--- src/rtl/seq_divider.sv ---
// seq_divider: iterative restoring unsigned divider, one quotient bit per clock.
// Recovers quotient and remainder from a DW-bit product and a VW-bit factor,
// which makes it the inverse/check path of the 16x16 multiplier.
//
// Optional feature macro: DIV_ZERO_DETECT_EN
//   defined   : a zero divisor at accept skips the iteration, goes straight to
//               DONE (out_valid visible in the cycle after the accepting edge)
//               and raises div_zero with quotient=all ones, remainder=dividend[VW-1:0].
//   undefined : div_zero is tied low; a zero divisor runs the full DW
//               iterations and naturally produces the same quotient/remainder.
//
// Handshake semantics (both sides): a transfer happens on a rising edge where
// valid and ready are both high. in_ready is high only in IDLE. out_valid is
// high only in DONE and, once raised, stays high with quotient/remainder/
// div_zero frozen until the edge where out_ready is sampled high. in_ready
// comes back in the cycle after that edge, so a result is never retired and a
// new operand pair accepted on the same edge.
module seq_divider #(
    parameter int DW = 32,
    parameter int VW = 16
) (
    input  logic          clk,
    input  logic          rst,
    input  logic          in_valid,
    output logic          in_ready,
    input  logic [DW-1:0] dividend,
    input  logic [VW-1:0] divisor,
    output logic          out_valid,
    input  logic          out_ready,
    output logic [DW-1:0] quotient,
    output logic [VW-1:0] remainder,
    output logic          div_zero
);

    localparam int CW = (DW > 1) ? $clog2(DW) : 1;

    typedef enum logic [1:0] {
        IDLE = 2'd0,
        RUN  = 2'd1,
        DONE = 2'd2
    } state_t;

    // FSM state, kept as a named register so checkers can bind to it directly
    state_t state;

    // Working registers. work_q starts as the dividend; each iteration shifts
    // its MSB out into the partial remainder and shifts the new quotient bit
    // in at the LSB, so after DW iterations it holds the quotient.
    logic [DW-1:0] work_q;
    logic [VW-1:0] divisor_q;
    logic [VW:0]   partial_q;
    logic [CW-1:0] count_q;

    // Next-iteration values of the datapath
    logic [VW:0]   partial_shift;
    logic [VW:0]   partial_next;
    logic [DW-1:0] work_next;
    logic          take;

    // One restoring step: shift in the next dividend bit, subtract when it fits.
    // The partial remainder is VW+1 bits: before the shift it is < divisor, so
    // after the shift it is < 2*divisor and the compare cannot overflow.
    always_comb begin
        partial_shift = {partial_q[VW-1:0], work_q[DW-1]};
        take          = (partial_shift >= {1'b0, divisor_q});
        partial_next  = partial_shift;
        if (take) begin
            partial_next = partial_shift - {1'b0, divisor_q};
        end
        work_next = {work_q[DW-2:0], take};
    end

`ifdef DIV_ZERO_DETECT_EN
    logic div_zero_q;
    assign div_zero = div_zero_q;
`else
    assign div_zero = 1'b0;
`endif

    // Control FSM with registered handshake outputs and result registers
    always_ff @(posedge clk) begin
        if (rst) begin
            state     <= IDLE;
            in_ready  <= 1'b1;
            out_valid <= 1'b0;
            quotient  <= '0;
            remainder <= '0;
            work_q    <= '0;
            divisor_q <= '0;
            partial_q <= '0;
            count_q   <= '0;
`ifdef DIV_ZERO_DETECT_EN
            div_zero_q <= 1'b0;
`endif
        end else begin
            case (state)
                IDLE: begin
                    if (in_valid && in_ready) begin
                        work_q    <= dividend;
                        divisor_q <= divisor;
                        partial_q <= '0;
                        count_q   <= CW'(DW - 1);
                        in_ready  <= 1'b0;
`ifdef DIV_ZERO_DETECT_EN
                        if (divisor == '0) begin
                            // Short-cut: publish the divide-by-zero result now
                            state      <= DONE;
                            out_valid  <= 1'b1;
                            quotient   <= '1;
                            remainder  <= dividend[VW-1:0];
                            div_zero_q <= 1'b1;
                        end else begin
                            state <= RUN;
                        end
`else
                        state <= RUN;
`endif
                    end
                end

                RUN: begin
                    work_q    <= work_next;
                    partial_q <= partial_next;
                    count_q   <= count_q - 1'b1;
                    if (count_q == '0) begin
                        // Last iteration: results become visible only here
                        state     <= DONE;
                        out_valid <= 1'b1;
                        quotient  <= work_next;
                        remainder <= partial_next[VW-1:0];
`ifdef DIV_ZERO_DETECT_EN
                        div_zero_q <= 1'b0;
`endif
                    end
                end

                DONE: begin
                    if (out_ready) begin
                        state     <= IDLE;
                        out_valid <= 1'b0;
                        in_ready  <= 1'b1;
                    end
                end

                default: begin
                    state     <= IDLE;
                    out_valid <= 1'b0;
                    in_ready  <= 1'b1;
                end
            endcase
        end
    end

endmodule

--- config.mk ---
export PLATFORM = asap7
export DESIGN_NAME = seq_divider
export DESIGN_NICKNAME = d
export VERILOG_FILES = /design/src/rtl/seq_divider.sv
export SDC_FILE = /design/constraint.sdc
export NUM_CORES = 1
export LEC_CHECK = 0
export BUFFER_PORTS_ARGS = -buffer_cell BUFx4_ASAP7_75t_R
export CAP_MARGIN = 25
export CORE_ASPECT_RATIO = 1.2
export CORE_MARGIN = 1
export CORE_UTILIZATION = 25
export CORNER = TC
export DETAILED_ROUTE_END_ITERATION = 10
export PLACE_DENSITY = 0.41
export SETUP_SLACK_MARGIN = 40.0
export SYNTH_ARGS = -nofsm -noshare
export SYNTH_HDL_FRONTEND = slang
export SYNTH_SLANG_ARGS = --single-unit
--- constraint.sdc ---
# times in ps, capacitances in fF
create_clock -name clk -period 898 [get_ports clk]
set_clock_uncertainty 5 [all_clocks]
set_input_delay 44.9 -clock clk [delete_from_list [all_inputs] [get_ports clk]]
set_output_delay 44.9 -clock clk [all_outputs]
set_load 10 [all_outputs]
--- asap7_excerpts/config.mk ---
# From asap7/config.mk (excerpt)
# A value set with ?= is a default, which the design's own settings replace.
export DONT_USE_CELLS          = *x1p*_ASAP7* *xp*_ASAP7*
export DONT_USE_CELLS          += SDF* ICG*
export IO_PLACER_H             ?= M4
export IO_PLACER_V             ?= M5
export PLACE_DENSITY ?= 0.60
export MIN_ROUTING_LAYER       ?= M2
export MIN_CLK_ROUTING_LAYER   ?= M4
export MAX_ROUTING_LAYER       ?= M7
--- asap7_excerpts/tech.lef ---
# From asap7/lef/asap7_tech_1x_201209.lef (excerpt)
LAYER M2
  TYPE ROUTING ;
  DIRECTION HORIZONTAL ;
  WIDTH 0.018 ;
  PITCH 0.045 0.036 ;
END M2
LAYER M3
  TYPE ROUTING ;
  DIRECTION VERTICAL ;
  PITCH 0.036 ;
  WIDTH 0.018 ;
END M3
LAYER M4
  TYPE ROUTING ;
  DIRECTION HORIZONTAL ;
  PITCH 0.048 ;
  WIDTH 0.024 ;
END M4
LAYER M5
  TYPE ROUTING ;
  DIRECTION VERTICAL ;
  PITCH 0.048 ;
  WIDTH 0.024 ;
END M5
LAYER M6
  TYPE ROUTING ;
  DIRECTION HORIZONTAL ;
  PITCH 0.064 ;
  WIDTH 0.032 ;
END M6
LAYER M7
  TYPE ROUTING ;
  DIRECTION VERTICAL ;
  PITCH 0.064 ;
  WIDTH 0.032 ;
  TYPE ROUTING ;
  DIRECTION VERTICAL ;
END M7
# From asap7/lef/asap7sc7p5t_28_R_1x_220121a.lef (excerpt)
SITE asap7sc7p5t
  CLASS CORE ;
  SIZE 0.054 BY 0.270 ;
END asap7sc7p5t
--- asap7_excerpts/setRC.tcl ---
# From asap7/setRC.tcl (excerpt)
# Resistance in kohm and capacitance in fF, per um of wire. Final timing uses extracted values instead.
set_layer_rc -layer M2 -resistance 4.62311E-02 -capacitance 1.84542E-01
set_layer_rc -layer M3 -resistance 3.63251E-02 -capacitance 1.53955E-01
set_layer_rc -layer M4 -resistance 2.03083E-02 -capacitance 1.89434E-01
set_layer_rc -layer M5 -resistance 1.93005E-02 -capacitance 1.71593E-01
set_layer_rc -layer M6 -resistance 1.18619E-02 -capacitance 1.76146E-01
set_layer_rc -layer M7 -resistance 1.25311E-02 -capacitance 1.47030E-01
set_wire_rc -signal -resistance 3.23151E-02 -capacitance 1.73323E-01
set_wire_rc -clock -resistance 5.13971E-02 -capacitance 1.44549E-01
--- asap7_excerpts/cells.lib ---
/* Excerpt of the cell library that the flow read, with its values unchanged. Cells: for some kinds
   of gate, the type with the most total area after synthesis (run 1). It also covers part of the
   worst setup path after synthesis (run 1). Delay tables are given for some arcs of that path.
   Where several tables fit an arc's edges, the slowest sets its delay; tables that set no delay on
   this path are left out. All files have the units and conditions of the first. Other cells,
   attributes and tables are omitted. */
/* asap7/lib/NLDM/asap7sc7p5t_AO_RVT_TT_nldm_211120.lib.gz */
library (asap7sc7p5t_AO_RVT_TT_nldm_211120) {
  delay_model : table_lookup;
  capacitive_load_unit (1,ff);
  leakage_power_unit : "1pW";
  time_unit : "1ps";
  voltage_unit : "1V";
  nom_temperature : 25;
  nom_voltage : 0.7;
  operating_conditions (PVT_0P7V_25C) {
    process : 1;
    temperature : 25;
    voltage : 0.7;
  }
  cell (AOI211x1_ASAP7_75t_R) {
    area : 0.17496;
    leakage_power () {
      value : 89.8689;
    }
    pin (Y) {
      direction : output;
      function : "(!A1 * !B * !C) + (!A2 * !B * !C)";
    }
    pin (A1) {
      direction : input;
      capacitance : 0.821352;
      rise_capacitance : 0.813361;
      fall_capacitance : 0.821352;
    }
    pin (A2) {
      direction : input;
      capacitance : 0.905058;
      rise_capacitance : 0.889274;
      fall_capacitance : 0.905058;
    }
    pin (B) {
      direction : input;
      capacitance : 0.880672;
      rise_capacitance : 0.866963;
      fall_capacitance : 0.880672;
    }
    pin (C) {
      direction : input;
      capacitance : 0.96419;
      rise_capacitance : 0.96419;
      fall_capacitance : 0.96351;
    }
  }
}
/* asap7/lib/NLDM/asap7sc7p5t_OA_RVT_TT_nldm_211120.lib.gz */
library (asap7sc7p5t_OA_RVT_TT_nldm_211120) {
  cell (OA211x2_ASAP7_75t_R) {
    area : 0.11664;
    leakage_power () {
      value : 158.446;
    }
    pin (Y) {
      direction : output;
      function : "(A1 * B * C) + (A2 * B * C)";
    }
    pin (A1) {
      direction : input;
      capacitance : 0.488092;
      rise_capacitance : 0.483123;
      fall_capacitance : 0.488092;
    }
    pin (A2) {
      direction : input;
      capacitance : 0.516908;
      rise_capacitance : 0.516651;
      fall_capacitance : 0.516908;
    }
    pin (B) {
      direction : input;
      capacitance : 0.393812;
      rise_capacitance : 0.393812;
      fall_capacitance : 0.387549;
    }
    pin (C) {
      direction : input;
      capacitance : 0.404454;
      rise_capacitance : 0.404454;
      fall_capacitance : 0.395856;
    }
  }
}
/* asap7/lib/NLDM/asap7sc7p5t_SEQ_RVT_TT_nldm_220123.lib */
library (asap7sc7p5t_SEQ_RVT_TT_nldm_220123) {
  cell (DFFHQNx1_ASAP7_75t_R) {
    area : 0.2916;
    leakage_power () {
      value : 229.737;
    }
    pin (QN) {
      direction : output;
      function : "IQN";
    }
    pin (CLK) {
      direction : input;
      capacitance : 0.474736;
      rise_capacitance : 0.474467;
      fall_capacitance : 0.474736;
    }
    pin (D) {
      direction : input;
      capacitance : 0.558822;
      rise_capacitance : 0.558822;
      fall_capacitance : 0.555706;
    }
    ff (IQN,IQNN) {
      clocked_on : "CLK";
      next_state : "!D";
    }
  }
}
/* asap7/lib/NLDM/asap7sc7p5t_SIMPLE_RVT_TT_nldm_211120.lib.gz */
library (asap7sc7p5t_SIMPLE_RVT_TT_nldm_211120) {
  lu_table_template (delay_template_7x7_x1) {
    variable_1 : input_net_transition;
    variable_2 : total_output_net_capacitance;
  }
  cell (AND2x2_ASAP7_75t_R) {
    area : 0.08748;
    pin (Y) {
      direction : output;
      function : "(A * B)";
      timing () {
        related_pin : "B";
        timing_sense : positive_unate;
        timing_type : combinational;
        cell_rise (delay_template_7x7_x1) {
          index_1 ("5, 10, 20, 40, 80, 160, 320");
          index_2 ("1.44, 2.88, 5.76, 11.52, 23.04, 46.08, 92.16");
          values ( \
            "19.3874, 22.9997, 29.2926, 41.028, 63.9819, 109.645, 200.823", \
            "21.042, 24.6474, 30.9179, 42.684, 65.5665, 111.298, 202.421", \
            "24.0901, 27.6689, 33.958, 45.7099, 68.6626, 114.338, 205.529", \
            "29.1856, 32.8519, 39.2134, 50.9233, 73.883, 119.549, 210.757", \
            "35.9253, 39.6315, 46.0417, 57.8838, 80.9535, 126.654, 217.862", \
            "44.7857, 48.6958, 55.1477, 66.9493, 90.0904, 136.087, 227.247", \
            "55.5272, 59.9823, 66.7524, 78.5316, 101.355, 147.208, 238.648" \
          );
        }
      }
    }
    pin (A) {
      direction : input;
      capacitance : 0.483326;
      rise_capacitance : 0.483326;
      fall_capacitance : 0.470103;
    }
    pin (B) {
      direction : input;
      capacitance : 0.526322;
      rise_capacitance : 0.526025;
      fall_capacitance : 0.526322;
    }
  }
  cell (NAND2x1_ASAP7_75t_R) {
    area : 0.08748;
    leakage_power () {
      value : 91.2355;
    }
    pin (Y) {
      direction : output;
      function : "(!A) + (!B)";
    }
    pin (A) {
      direction : input;
      capacitance : 0.990183;
      rise_capacitance : 0.990183;
      fall_capacitance : 0.953971;
    }
    pin (B) {
      direction : input;
      capacitance : 0.990331;
      rise_capacitance : 0.988843;
      fall_capacitance : 0.990331;
    }
  }
  cell (OR3x1_ASAP7_75t_R) {
    area : 0.08748;
    leakage_power () {
      value : 98.7865;
    }
    pin (Y) {
      direction : output;
      function : "(A) + (B) + (C)";
      timing () {
        related_pin : "B";
        timing_sense : positive_unate;
        timing_type : combinational;
        cell_rise (delay_template_7x7_x1) {
          index_1 ("5, 10, 20, 40, 80, 160, 320");
          index_2 ("0.72, 1.44, 2.88, 5.76, 11.52, 23.04, 46.08");
          values ( \
            "13.835, 16.9088, 22.7416, 34.1775, 56.9089, 102.297, 192.989", \
            "15.564, 18.6326, 24.4727, 35.9151, 58.6513, 104.04, 194.734", \
            "18.5964, 21.6863, 27.5411, 39.0138, 61.7936, 107.149, 197.887", \
            "22.7478, 25.8686, 31.7771, 43.2836, 66.0511, 111.463, 202.177", \
            "28.2969, 31.4438, 37.3344, 48.8049, 71.7245, 117.19, 207.858", \
            "35.3496, 38.7073, 44.6286, 56.1119, 78.9543, 124.601, 215.412", \
            "43.5154, 47.1063, 53.3978, 64.7669, 87.5583, 133.073, 224.447" \
          );
        }
      }
    }
    pin (A) {
      direction : input;
      capacitance : 0.591509;
      rise_capacitance : 0.591509;
      fall_capacitance : 0.589412;
    }
    pin (B) {
      direction : input;
      capacitance : 0.553062;
      rise_capacitance : 0.541743;
      fall_capacitance : 0.553062;
    }
    pin (C) {
      direction : input;
      capacitance : 0.553348;
      rise_capacitance : 0.540973;
      fall_capacitance : 0.553348;
    }
  }
  cell (XOR2x2_ASAP7_75t_R) {
    area : 0.16038;
    pin (Y) {
      direction : output;
      function : "(A * !B) + (!A * B)";
      timing () {
        related_pin : "B";
        timing_sense : negative_unate;
        timing_type : combinational;
        when : "A";
        cell_rise (delay_template_7x7_x1) {
          index_1 ("5, 10, 20, 40, 80, 160, 320");
          index_2 ("1.44, 2.88, 5.76, 11.52, 23.04, 46.08, 92.16");
          values ( \
            "32.5345, 36.3248, 42.84, 54.7157, 77.7193, 123.356, 214.509", \
            "34.2749, 38.0655, 44.5554, 56.4433, 79.4343, 125.095, 216.234", \
            "37.7394, 41.5295, 48.0387, 59.902, 82.9035, 128.555, 219.702", \
            "43.6157, 47.4716, 53.9766, 65.8144, 88.7999, 134.452, 225.6", \
            "52.0016, 55.7896, 62.2897, 74.1808, 97.1982, 142.854, 233.986", \
            "63.9462, 67.7605, 74.2719, 86.1931, 109.219, 154.952, 246.014", \
            "81.2097, 85.0174, 91.5746, 103.507, 126.559, 172.199, 263.328" \
          );
        }
      }
    }
    pin (A) {
      direction : input;
      capacitance : 0.920837;
      rise_capacitance : 0.839147;
      fall_capacitance : 0.920837;
    }
    pin (B) {
      direction : input;
      capacitance : 0.972031;
      rise_capacitance : 0.972031;
      fall_capacitance : 0.964337;
    }
  }
}
Word-level counts from Yosys, hierarchy flattened. Cells that the tools add are included. Widths: inputs -> output; s select.

Bits in registers: 121. Logic and storage cells: 46. Output and inout port bits: 51. Input bits: 52.

Reductions and logical operators: 10. Magnitude comparators: 1. Mux-type cells: 17. Eq/ne operators: 5. $add $sub $neg: 2. Bitwise logic cells: 2.

Operators by type and width (number): $pmux 32 s2 (1); $mux 16 (2); $mux 32 (1); $pmux 16 s2 (1); $ge 17x16->1 (1); $sub 16x16->16 (1); $pmux 5 s2 (1); $reduce_and 3->1 (3); $mux 2 (3); $ne 2x2->1 const B (3); $pmux 1 s3 (2); $pmux 2 s3 (1); $reduce_and 2->1 (3); $logic_not 5->1 (1); $mux 5 (1); $sub 5x1->5 const B (1); $mux 1 (4); $eq 2x1->1 const B (1); $eq 2x2->1 const B (1); $logic_not 2->1 (1); $not 1->1 (2); $reduce_bool 2->1 (1); $logic_and 1x1->1 (1).

Logic depth before layout (Yosys ltp). Gate-level depths: netlist (run 1).

Depth after elaboration: 3. Mapped depth: 11. Gate-level depth less buffers: 10.

Worst setup path before layout (run 1). No wires, ideal clock.

Path type: flip-flop to flip-flop. From: register divisor_q[0]. To: register partial_q[10]. Arrival: 363.1 ps. Required time: 875.3 ps. Setup time: 17.7 ps. Path buffers: 0. Stages on the path, launching flop included: 11. Path slack: 512.3 ps. Period minus slack after synthesis: 385.7 ps. Cells stage by stage: DFFHQNx1 -> INVx1 -> AND2x2 -> FAx1 -> AO21x1 -> AO221x1 -> AO32x1 -> AO21x1 -> XOR2x2 -> AND5x1 -> OR3x1.

Cells in the longest elaborated chain, start to end: 3. Elaborated cells between the ends (all ways): 4. Classes of those cells: 1 x add/sub; 1 x order compare; 2 x mux.

RTL lines: from (decl) (line 50) `logic [VW-1:0] divisor_q;`; from (signal assigned) (line 100) `divisor_q <= divisor;`; $sub 16x16->16 or $ge 17x16->1 (tied branches) (line 68, 65); $mux 16 (*) (line 67) `if (take) begin`; $pmux 16 s2 (*) (line 96) `case (state)`; to (signal assigned) (line 123) `partial_q <= partial_next;`; to (decl) (line 51) `logic [VW:0] partial_q;`.

Mark *: on every way between the ends. The rest lies on a longest branch, timed or not. A chain may end at the register's enable or synchronous reset.

Worst setup path in the final report (run 1).
From: register state[0]. To: register remainder[0].

Cells in the longest elaborated chain, start to end: 2.

RTL lines: from (decl) (line 44) `state_t state;`; from (signal assigned) (line 83) `state <= IDLE;`; from (signal assigned) (line 116) `state <= RUN;`; from (signal assigned) (line 127) `state <= DONE;`; $eq 2x1->1 (line 96); $reduce_and 2->1 (no line); to (signal assigned) (line 130) `remainder <= partial_next[VW-1:0];`; to (decl) (line 31) `output logic [VW-1:0] remainder,`.

No other way between the ends.

The excerpt's cells in the synthesized netlist (run 1).
Cells by type: DFFHQNx1 (number 121, area 35.284 µm²); OA211x2 (number 95, area 11.081 µm²); NAND2x1 (number 104, area 9.098 µm²); AOI211x1 (number 34, area 5.949 µm²); OR3x1 (number 46, area 4.024 µm²); AND2x2 (number 20, area 1.750 µm²); XOR2x2 (number 3, area 0.481 µm²); other types (40) (number 366, area 34.788 µm²); all cells (number 789, area 102.454 µm²).

Slew, load and delay along the worst setup path after synthesis (run 1). No wires, ideal clock.

Path type: flip-flop to flip-flop. Launch clock arrival: 0.0 ps.

Arc by arc: DFFHQNx1 (pins CLK -> QN, edge in and out rise -> fall, input slew 0.0 ps, fanout 4, load capacitance 3.22 fF, arc delay 58.7 ps, output arrival 58.7 ps); INVx1 (pins A -> Y, edge in and out fall -> rise, input slew 37.1 ps, fanout 4, load capacitance 2.50 fF, arc delay 25.3 ps, output arrival 84.0 ps); AND2x2 (pins B -> Y, edge in and out rise -> rise, input slew 30.4 ps, fanout 1, load capacitance 1.49 fF, arc delay 26.9 ps, output arrival 110.8 ps); FAx1 (pins CI -> CON, edge in and out rise -> fall, input slew 13.0 ps, fanout 2, load capacitance 1.54 fF, arc delay 21.6 ps, output arrival 132.4 ps); AO21x1 (pins B -> Y, edge in and out fall -> fall, input slew 38.4 ps, fanout 2, load capacitance 0.91 fF, arc delay 29.4 ps, output arrival 161.8 ps); AO221x1 (pins B1 -> Y, edge in and out fall -> fall, input slew 11.9 ps, fanout 4, load capacitance 3.25 fF, arc delay 39.5 ps, output arrival 201.3 ps); AO32x1 (pins A2 -> Y, edge in and out fall -> fall, input slew 28.8 ps, fanout 2, load capacitance 2.09 fF, arc delay 40.0 ps, output arrival 241.4 ps); AO21x1 (pins A2 -> Y, edge in and out fall -> fall, input slew 20.7 ps, fanout 1, load capacitance 0.96 fF, arc delay 24.5 ps, output arrival 265.9 ps); XOR2x2 (pins B -> Y, edge in and out fall -> rise, input slew 11.5 ps, fanout 4, load capacitance 2.98 fF, arc delay 38.8 ps, output arrival 304.7 ps); AND5x1 (pins E -> Y, edge in and out rise -> rise, input slew 19.2 ps, fanout 1, load capacitance 0.54 fF, arc delay 41.8 ps, output arrival 346.5 ps); OR3x1 (pins B -> Y, edge in and out rise -> rise, input slew 15.7 ps, fanout 1, load capacitance 0.56 fF, arc delay 16.6 ps, output arrival 363.1 ps).

Arrival: 363.1 ps. Required time: 875.3 ps. Path slack: 512.3 ps.

==> results of run 1 <==
-- synthesized netlist by cell type (14+ instances only) --
master | n | area, um2
INVx1 | 87 | 3.81
NAND2x1 | 104 | 9.10
BUFx2 | 50 | 3.65
OA21x2 | 15 | 1.53
AND3x1 | 22 | 1.92
DFFHQNx1 | 121 | 35.3
OR3x1 | 46 | 4.02
AO21x1 | 21 | 1.84
AO32x1 | 14 | 1.63
OA211x2 | 95 | 11.1
AND2x2 | 20 | 1.75
AOI211x1 | 34 | 5.95
NOR2x1 | 18 | 1.57
-- worst max-delay path, delay by kind of cell (launching register included) --
| kind | cells | cell delay [ps] |
|---|---|---|
| buffers and inverters | 4 | 132 |
| flip-flops | 1 | 68 |
| AND/OR/NAND/NOR | 4 | 184 |
-- routing by layer --
layer  share of wire  vias to the layer above  global-route usage  wire length, um
M4             0.064                       50              0.0237              163
M3              0.48                      272               0.125             1240
M6                 0                        0                   0                0
M7                 0                        -                   0                0
M5             0.020                        0              0.0145               52
M1                 -                     2951                   -                -
M2              0.43                     4051               0.143             1100
-- flip-flops by register name (all words and copies together), names as in the netlist --
register / count
work_q: 32
count_q: 5
out_valid: 1
state: 2
in_ready: 1
divisor_q: 16
partial_q: 16
quotient: 32
remainder: 16
-- power by group --
group,internal (mW),switching (mW)
sequential,0.189,0.0187
clock,0.160,0.0909
combinational,0.0794,0.107
total,0.428,0.217
-- through the flow --
stage	cells	area [um2]	power (mW)	setup slack (ps)	hold WS [ps]
2_1_floorplan	789	102	0.370	512	52.7
3_3_place_gp	998	113	0.399	440	58.5
3_5_place_dp	998	113	0.399	437	58.5
4_1_cts	1044	122	0.650	428	0.0335
5_1_grt	1050	123	0.665	434	7.49
6_report	1050	123	0.645	453	9.14
-- layout make-up --
cell class              count  area share
repair buffers            127       0.104
inverters                  95      0.0348
clock buffers              21      0.0520
flip-flops and latches    121       0.286
clock inverters            11      0.0161
well taps                 162      0.0383
tie cells                   1    0.000354
multi-input cells         512       0.468
-- path summary, 6_finish.rpt --
| check | start | end | slack, ps | depth (start not counted) |
|---|---|---|---|---|
| max | state[0] | remainder[0] | 453 | 8 |
| max reg2reg | state[0] | remainder[0] | 453 | 8 |
| min | out_ready | state[1] | 9 | 4 |
| min reg2reg | work_q[22] | work_q[22] | 58 | 1 |
-- kinds of logic (layout without fill, tap and decap cells) --
family | after synthesis | count (layout) | share of synthesized area
AND/OR/NAND/NOR | 258 | 258 | 0.238
AO/OA/AOI/OAI | 223 | 223 | 0.277
buffers and inverters | 155 | 254 | 0.0908
flip-flops | 121 | 121 | 0.344
XOR/XNOR | 25 | 25 | 0.0404
adder cells (fa/ha/maj) | 6 | 6 | 0.00840
other | 1 | 1 | 0.000427
-- what timing repair did --
action,4_1_cts,5_1_grt
hold buffers,14,4
hold endpoints to repair,14,4
gates resized for setup,0,0
setup endpoints to repair,0,0
==> flow_summary.yaml, run 1 <==
finish:
  final_util: 0.307
  mostFrequentLayoutCell: "DFFHQNx1"
  multi_input_comb_area_um2: 57.8
  antenna_cells: 0
  fraction_of_final_layout_cells_with_drive_strength_greater_than_1: 0.382
  layout.nets: 928
  synthToLayoutAreaGrowth_pct: 20.5
  fill_cells: 1871
  layout.cells.most_common_list: "DFFHQNx1, NAND2x1, BUFx4, OA211x2, INVx1"
  area.sequential_um2: 35.3
placement:
  place.detailed.hpwl_mm: 1.81
  gp_congestion: 0.542
  port-buffer-count: 101
drt:
  drt-pass1-iter-count: 4
  post-route-drc-count: 0
  via_per_inst: 6.98
  vias_post_dr: 7324
  detail-route-antenna-nets: 0
  route.final.wire_length_mm: 2.56
  routed_wire_length_per_instance_um: 2.44
  dr.first_iter.drc_count: 175
setup_path:
  crit_path_cell_trace: "INVx1 -> AND2x2 -> AND3x1 -> BUFx3 -> BUFx24 -> BUFx16f -> AND5x1 -> OR3x1"
  max_stage_delay_ps: 68
  cp.required_ps: 957
  crit_path_max_fanout: 40
  start_kind: "flip-flop"
  worst-endpoint-arrival_ps: 504
  timing.setup.critical_path_class: "flip-flop to flip-flop"
  crit_path_end_kind: "flip-flop"
  critPathSlowestCell: "DFFHQNx1"
timing:
  report.final.hold_viol_count: 0
  finalSetupViolations: 0
  drv_slew: 0
  layout_worst_path_cycle_share: 0.496
  timing.slew.headroom: 0.399
  max_freq_mhz: 2250
  final_period_minus_worst_setup_slack_ps: 445
  tightestPinTransition_ps: 192
  grt_setup_unrepaired: "no"
  setup_total_negative_slack_ps: 0
logic_synthesis:
  ys_warn_count: 1
  synth.net_count: 842
  synth_cells: 789
  syn_area_um2: 102
  syn_area_per_cell_um2: 0.130
  post_synthesis_sequential_area_ratio: 0.344
  ys_ff_latch: 121
  netlist_cell_types: 47
  synth_async_sr_flop_share: 0
  yosys_most_used_dff: "DFFHQNx1"
global_route:
  grt.total_usage: 0.0628
  grt_max_degree: 76
  wire_length_of_the_first_global_routing_pass_mm: 3.82
  gr-total-overflow: 0
  first_global_vias: 6820
power_and_ir_drop:
  power_density_mw_per_mm2: 5230
  power.leakage_nw: 116
  ir_worst_vdd_mv: 1.87
floorplan:
  die-area_um2: 495
  rows: 81
  ios: 103
  die_width_um: 20.5
  chipHeight_um: 24.2
  core_area_um2: 403
  starting_density_of_the_core: 0.254
clock_network:
  tritoncts_num_sinks: 121
  insertion_delay_ps: 80
  cts.repair_timing.setup_buffer_count: 0
  cts.root.buffer_cell: "BUFx8"
  worst_setup_hold_path_clk_slew_ps: 12
  cts_made_buffers: 17
  clockBufferDepth: 2
  htree_levels: 4
  tritoncts_clock_tree: "built"
status:
  run_status: "complete, no violations"
worst_hold_path:
  hp-class: "input pin to flip-flop"
run:
  timing.max_cap.violations: 0
No activity file was read; power rests on OpenSTA's default activity.
==> run 2, diff against run 1 <==
--- a/config.mk
+++ b/config.mk
@@ -5,6 +5,7 @@
 export SDC_FILE = /design/constraint.sdc
 export NUM_CORES = 1
 export LEC_CHECK = 0
+export ABC_AREA = 1
 export BUFFER_PORTS_ARGS = -buffer_cell BUFx4_ASAP7_75t_R
 export CAP_MARGIN = 25
 export CORE_ASPECT_RATIO = 1.2
@@ -12,7 +13,7 @@
 export CORE_UTILIZATION = 25
 export CORNER = TC
 export DETAILED_ROUTE_END_ITERATION = 10
-export PLACE_DENSITY = 0.41
+export PLACE_DENSITY = 0.42
 export SETUP_SLACK_MARGIN = 40.0
 export SYNTH_ARGS = -nofsm -noshare
 export SYNTH_HDL_FRONTEND = slang
==> constraint.sdc (replaced) <==
# times in ps, capacitances in fF
create_clock -name clk -period 395 [get_ports clk]
set_clock_uncertainty 5 [all_clocks]
set_input_delay 19.75 -clock clk [delete_from_list [all_inputs] [get_ports clk]]
set_output_delay 19.75 -clock clk [all_outputs]
set_load 10 [all_outputs]
==> run 2 against run 1 <==
  * Clock power grew 140%
  * Worst hold slack lost 4.3 ps
  * Design area grew 6.4%
  * Routed wire length shrank 0.78%
  * Core utilization grew 1.3 points
  * Clock-buffer cell count grew 4
  * Global-route usage is essentially flat
  * Area after synthesis grew 1.7%
  * Sequential cell count is the same
  * Largest power group is now combinational cells
==> flow_summary.yaml, run 2 <==
status:
  run_status: "complete, no violations"
logic_synthesis:
  synth_cells: 865
  synth.top_cell.area_share: 0.339
  syn_area_um2: 104
  yosys_most_used_dff: "DFFHQNx1"
  synth.net_count: 918
  syn_area_per_cell_um2: 0.120
  yosys.area.top_type: "DFFHQNx1"
  synth_async_sr_flop_share: 0
  most_frequent_cells_after_synthesis: "INVx1, OA21x2, DFFHQNx1"
  ys_warn_count: 1
  post_synthesis_sequential_area_ratio: 0.339
  netlist_top_cells_area: "DFFHQNx1, OA21x2, AOI21x1"
  ys_ff_latch: 121
  netlist_cell_types: 33
  synth.most_common_cell: "INVx1"
global_route:
  grt.total_usage: 0.0629
  grt_max_degree: 50
  gr-total-overflow: 0
  first_global_vias: 7295
  wire_length_of_the_first_global_routing_pass_mm: 3.91
clock_network:
  insertion_delay_ps: 78
  tritoncts_num_sinks: 121
  cts_made_buffers: 17
  tritoncts_clock_tree: "built"
  clockBufferDepth: 2
  cts.root.buffer_cell: "BUFx8"
  htree_levels: 4
  worst_setup_hold_path_clk_slew_ps: 13
placement:
  port-buffer-count: 101
  gp_congestion: 0.526
  dpl-instance-area_um2: 117
  pre_cts_ws_ps: 36.8
  place.detailed.hpwl_mm: 1.79
finish:
  fraction_of_final_layout_cells_with_drive_strength_greater_than_1: 0.441
  area.sequential_um2: 35.3
  layout.nets: 1092
  synthToLayoutAreaGrowth_pct: 26.1
  multi_input_comb_area_um2: 58.1
  postLayoutCellArea_um2: 131
  mostFrequentLayoutCell: "INVx1"
  layout.cells.most_common_list: "INVx1, OA21x2, DFFHQNx1, BUFx4, BUFx2"
  antenna_cells: 0
  layout_top_registers: "quotient x32, work_q x32"
  fill_cells: 2036
drt:
  drt-pass1-iter-count: 4
  vias_post_dr: 7551
  routed_wire_length_per_instance_um: 2.09
  via_per_inst: 6.21
  route.final.wire_length_mm: 2.54
  dr.first_iter.drc_count: 52
  post-route-drc-count: 0
  detail-route-antenna-nets: 0
timing:
  grt_setup_unrepaired: "no"
  timing.slew.headroom: 0.503
  finalSetupViolations: 0
  holdWs_ps: 4.83
  report.final.hold_viol_count: 0
  final_period_minus_worst_setup_slack_ps: 338
  drv_slew: 0
  layout_worst_path_cycle_share: 0.855
  postLayoutSetupSlackWorst_ps: 57.5
  setup_total_negative_slack_ps: 0
  tightestPinTransition_ps: 159
  max_freq_mhz: 2960
power_and_ir_drop:
  intPower_mw: 1.08
  p_sw_frac: 0.340
  power.leakage_nw: 132
  power.total_mw: 1.64
  power.clock.fraction: 0.359
  comb_power_share: 0.360
  power_density_mw_per_mm2: 12500
  sequentialPowerShare: 0.281
  switchingPower_mw: 0.557
  ir_worst_vdd_mv: 4.38
setup_path:
  ff2ff_path_depth: 10
  cp.buffers_inverters: 1
  crit_path_cell_trace: "XNOR2x2 -> NAND2x2 -> NOR2x2 -> NAND2x2 -> NOR3x2 -> NOR2x2 -> BUFx10 -> AND2x2 -> OAI21x1 -> AOI21x1"
  path_depth: 10
  timing.setup.critical_path_class: "flip-flop to flip-flop"
  family_of_cells_with_the_greatest_summed_delay_on_the_critical_path: "simple AND/OR/NAND/NOR gates"
  cp.required_ps: 446
  max_stage_delay_ps: 66
  r2r-start: "partial_q[7]"
  crit_path_end_kind: "flip-flop"
  r2r-end: "partial_q[11]"
  start_kind: "flip-flop"
  reg2reg_slack_ps: 57
  cp-startpoint: "partial_q[7]"
  critPathSlowestCell: "DFFHQNx1"
  worst-endpoint-arrival_ps: 388
  crit_path_max_fanout: 24
worst_hold_path:
  min_delay_path_depth: 4
  worstHoldStart: "dividend[12]"
  hp-class: "input pin to flip-flop"
  hold_end: "work_q[12]"
floorplan:
  chipHeight_um: 24.4
  ios: 103
  die_width_um: 20.6
  starting_density_of_the_core: 0.253
  rows: 82
  die-area_um2: 503
  core_area_um2: 411
run:
  timing.max_cap.violations: 0
-- run 2: cells by family (layout without fill, tap and decap cells) --
group	Yosys count	count (layout)	synth area share
AO/OA/AOI/OAI	332	332	0.336
XOR/XNOR	30	30	0.0470
adder cells (fa/ha/maj)	1	1	0.00196
buffers and inverters	198	384	0.104
flip-flops	121	121	0.339
other	1	1	0.000420
AND/OR/NAND/NOR	182	182	0.173
-- run 2: cell type report --
type	count	share of cell area
Multi-Input combinational cell	545	0.442
Tie cell	1	0.000333
Tap cell	164	0.0364
Inverter	145	0.0493
Timing Repair Buffer	208	0.143
Sequential cell	121	0.269
Clock buffer	25	0.0558
Clock inverter	6	0.00389
-- run 2: worst max-delay path by stage --
stage	end	slack, ps
5_1_grt	partial_q[14]	41
3_5_place_dp	divisor_q[11]	37
6_report	partial_q[11]	57
3_3_place_gp	divisor_q[11]	42
4_1_cts	remainder[8]	42
2_1_floorplan	remainder[8]	68
-- run 2: metrics by stage --
stage | instances | utilization
5_1_grt | 1215 | 0.319
4_1_cts | 1205 | 0.317
6_report | 1215 | 0.319
3_5_place_dp | 1093 | 0.284
3_3_place_gp | 1093 | 0.284
2_1_floorplan | 865 | -
-- run 2: worst reg2reg max path: cells and delay by family, from the launching register on --
kind | cells | stage delay (ps)
and+or+nand+nor | 6 | 134
DFF | 1 | 66
xor gates and xnor gates | 1 | 51
buffers and inverters | 1 | 32
AOI/OAI and AO/OA | 2 | 27
-- run 2: power by group through the flow --
stage / Sequential [mW] / Clock [mW] / Combinational (mW)
detailed placement: 0.470 / 0 / 0.573
CTS: 0.460 / 0.598 / 0.591
global placement: 0.470 / 0 / 0.573
finish: 0.460 / 0.588 / 0.590
global route: 0.461 / 0.612 / 0.623
floorplan: 0.467 / 0 / 0.500
-- run 2: layer usage --
layer / global-route usage / wire length [um] / up-vias
M1: - / - / 3136
M2: 0.141 / 1090 / 4125
M3: 0.130 / 1250 / 235
M4: 0.0152 / 125 / 55
M5: 0.0194 / 68 / 0
M6: 0 / 0 / 0
M7: 0 / 0 / -
-- run 2: repair_timing --
action | CTS | global route
endpoints found under the setup margin | 3 | 18
hold buffers | 80 | 1
pin swaps | 1 | 2
setup buffers | 1 | 9
hold endpoints to repair | 50 | 1
gates resized for setup | 1 | 4
==> run 3, diff against run 2 <==
--- a/config.mk
+++ b/config.mk
@@ -6,15 +6,16 @@
 export NUM_CORES = 1
 export LEC_CHECK = 0
 export ABC_AREA = 1
-export BUFFER_PORTS_ARGS = -buffer_cell BUFx4_ASAP7_75t_R
 export CAP_MARGIN = 25
 export CORE_ASPECT_RATIO = 1.2
 export CORE_MARGIN = 1
 export CORE_UTILIZATION = 25
 export CORNER = TC
 export DETAILED_ROUTE_END_ITERATION = 10
-export PLACE_DENSITY = 0.42
+export DONT_BUFFER_PORTS = 1
+export PLACE_DENSITY = 0.4
 export SETUP_SLACK_MARGIN = 40.0
+export SLEW_MARGIN = 5
 export SYNTH_ARGS = -nofsm -noshare
 export SYNTH_HDL_FRONTEND = slang
 export SYNTH_SLANG_ARGS = --single-unit
==> run 3 against run 2 <==
  * Routed wire length rose by 7.4%
  * First-iteration DRC count up 56%
  * Setup slack lost 4.4 ps
  * Combinational power rose by 5.3%
  * Clock-buffer cell count is the same
  * Global-route usage increased by 0.33 points
  * Sequential power barely moved
  * Sequential cell count unchanged
  * Fmax down 1.3%
  * Core utilization is 0.22 points higher
  * Power up 1.5%
  * Non-clock buffer count grew 53
  * Largest power group unchanged
  * Highest routed layer unchanged
==> flow_summary.yaml, run 3 (synthesis results as in run 2) <==
timing:
  tightestPinTransition_ps: 176
  grt_setup_unrepaired: "no"
  drv_slew: 0
  layout_worst_path_cycle_share: 0.866
  report.final.hold_viol_count: 0
  setup_total_negative_slack_ps: 0
  finalSetupViolations: 0
  timing.slew.headroom: 0.451
  max_freq_mhz: 2920
  postLayoutSetupSlackWorst_ps: 53.1
  holdWs_ps: 3.29
  final_period_minus_worst_setup_slack_ps: 342
placement:
  place.detailed.hpwl_mm: 1.82
  port-buffer-count: 0
  pre_cts_ws_ps: 44.1
  gp_congestion: 0.518
setup_path:
  crit_path_max_fanout: 16
  cp.required_ps: 454
  start_kind: "flip-flop"
  crit_path_end_kind: "flip-flop"
  timing.setup.critical_path_class: "flip-flop to flip-flop"
  worst-endpoint-arrival_ps: 400
status:
  run_status: "complete, no violations"
global_route:
  gr-total-overflow: 0
  grt.total_usage: 0.0662
  grt_busiest_layer: "M2"
  first_global_vias: 7513
  groute.layer.m3.usage: 0.138
  grt_max_degree: 41
  wire_length_of_the_first_global_routing_pass_mm: 4.11
  grt_util_m4: 0.0155
  grt_use_m2: 0.149
power_and_ir_drop:
  intPower_mw: 1.09
  comb_power_share: 0.373
  switchingPower_mw: 0.575
  power.clock.fraction: 0.351
  power_density_mw_per_mm2: 12600
  ir_worst_vdd_mv: 4.86
  power.leakage_nw: 130
  p_sw_frac: 0.346
  sequentialPowerShare: 0.276
  power.total_mw: 1.66
finish:
  antenna_cells: 0
  fill_cells: 2103
  synthToLayoutAreaGrowth_pct: 26.9
  fraction_of_final_layout_cells_with_drive_strength_greater_than_1: 0.469
  layout.cells.most_common_list: "BUFx2, INVx1, OA21x2, DFFHQNx1"
  layout.nets: 1145
  mostFrequentLayoutCell: "BUFx2"
  layout_top_registers: "quotient x32, work_q x32"
drt:
  vias_post_dr: 7913
  m3WireLength_mm: 1.34
  post-route-drc-count: 0
  via_per_inst: 6.24
  drt-pass1-iter-count: 3
  detail-route-antenna-nets: 0
  routed_wire_length_per_instance_um: 2.15
  route.final.wire_length_mm: 2.73
  m4_length_um: 137
  route.layer.m2.wl_mm: 1.19
  dr.first_iter.drc_count: 81
floorplan:
  chipHeight_um: 24.4
  die-area_um2: 503
  core_area_um2: 411
  die_width_um: 20.6
  ios: 103
  starting_density_of_the_core: 0.253
  rows: 82
clock_network:
  cts_made_buffers: 17
  clockBufferDepth: 2
  worst_setup_hold_path_clk_slew_ps: 13
  insertion_delay_ps: 79
  tritoncts_clock_tree: "built"
  htree_levels: 4
  tritoncts_num_sinks: 121
  cts.root.buffer_cell: "BUFx8"
worst_hold_path:
  hp-class: "input pin to flip-flop"
run:
  timing.max_cap.violations: 0
==> run 3: cell types whose count changed in the layout (fill, tap and decap cells not counted), sizes merged <==
cell and change:
BUF +53
==> run 3: metrics by stage <==
| step | instance area (um2) | instances | utilization |
|---|---|---|---|
| global placement | 107 | 996 | 0.259 |
| finish | 132 | 1268 | 0.322 |
| detailed placement | 107 | 996 | 0.259 |
| global route | 132 | 1268 | 0.322 |
| floorplan | 104 | 865 | - |
| CTS | 129 | 1234 | 0.315 |
==> run 3: timing repair <==
action / 4_1_cts / 5_1_grt
setup buffers: 0 / 14
endpoints found under the hold margin: 87 / 34
setup endpoints to repair: 0 / 26
hold buffers: 207 / 20
resized for setup: 0 / 8
==> run 3: worst max-delay path: stages, from the launching register on <==
cell and delay, ps:
DFFHQNx1 63, XNOR2x1 44, NAND2x2 28, NOR2x2 19
NAND2x2 22, NOR3x2 20, NOR2x2 21, BUFx6f 31
AND2x2 27, AOI21x1 10, AOI21x1 12, BUFx2 22
==> run 3: power by group through the flow <==
stage | registers [mW] | logic (mW) | clock network, mW
after floorplan | 0.467 | 0.500 | 0
after global placement | 0.470 | 0.542 | 0
after detailed placement | 0.470 | 0.540 | 0
after CTS | 0.460 | 0.609 | 0.590
after global routing | 0.461 | 0.655 | 0.602
final | 0.459 | 0.621 | 0.583
==> run 3: final timing paths <==
check	startpoint	endpoint	slack, ps	cells after the start
setup / recovery	partial_q[12]	remainder[9]	53	11
hold / removal	rst	partial_q[6]	3	2
setup reg to reg	partial_q[12]	remainder[9]	53	11
hold reg to reg	work_q[28]	quotient[29]	60	2
==> run 3: per-layer routing <==
metal / up-vias / part of all wire
M7: - / 0
M5: 0 / 0.023
M1: 3243 / -
M3: 246 / 0.49
M4: 48 / 0.050
M6: 0 / 0
M2: 4376 / 0.43
==> run 3: area by class of cell <==
type                       count  area (um2)  area share
sequential                   121        35.3       0.267
timing repair buffer         261        19.8       0.150
tap                          164        4.78      0.0362
multi-input combinational    545        58.1       0.439
clock inverter                 6       0.525     0.00397
inverter                     145        6.49      0.0491
tie                            1      0.0437    0.000331
clock buffer                  25        7.19      0.0544
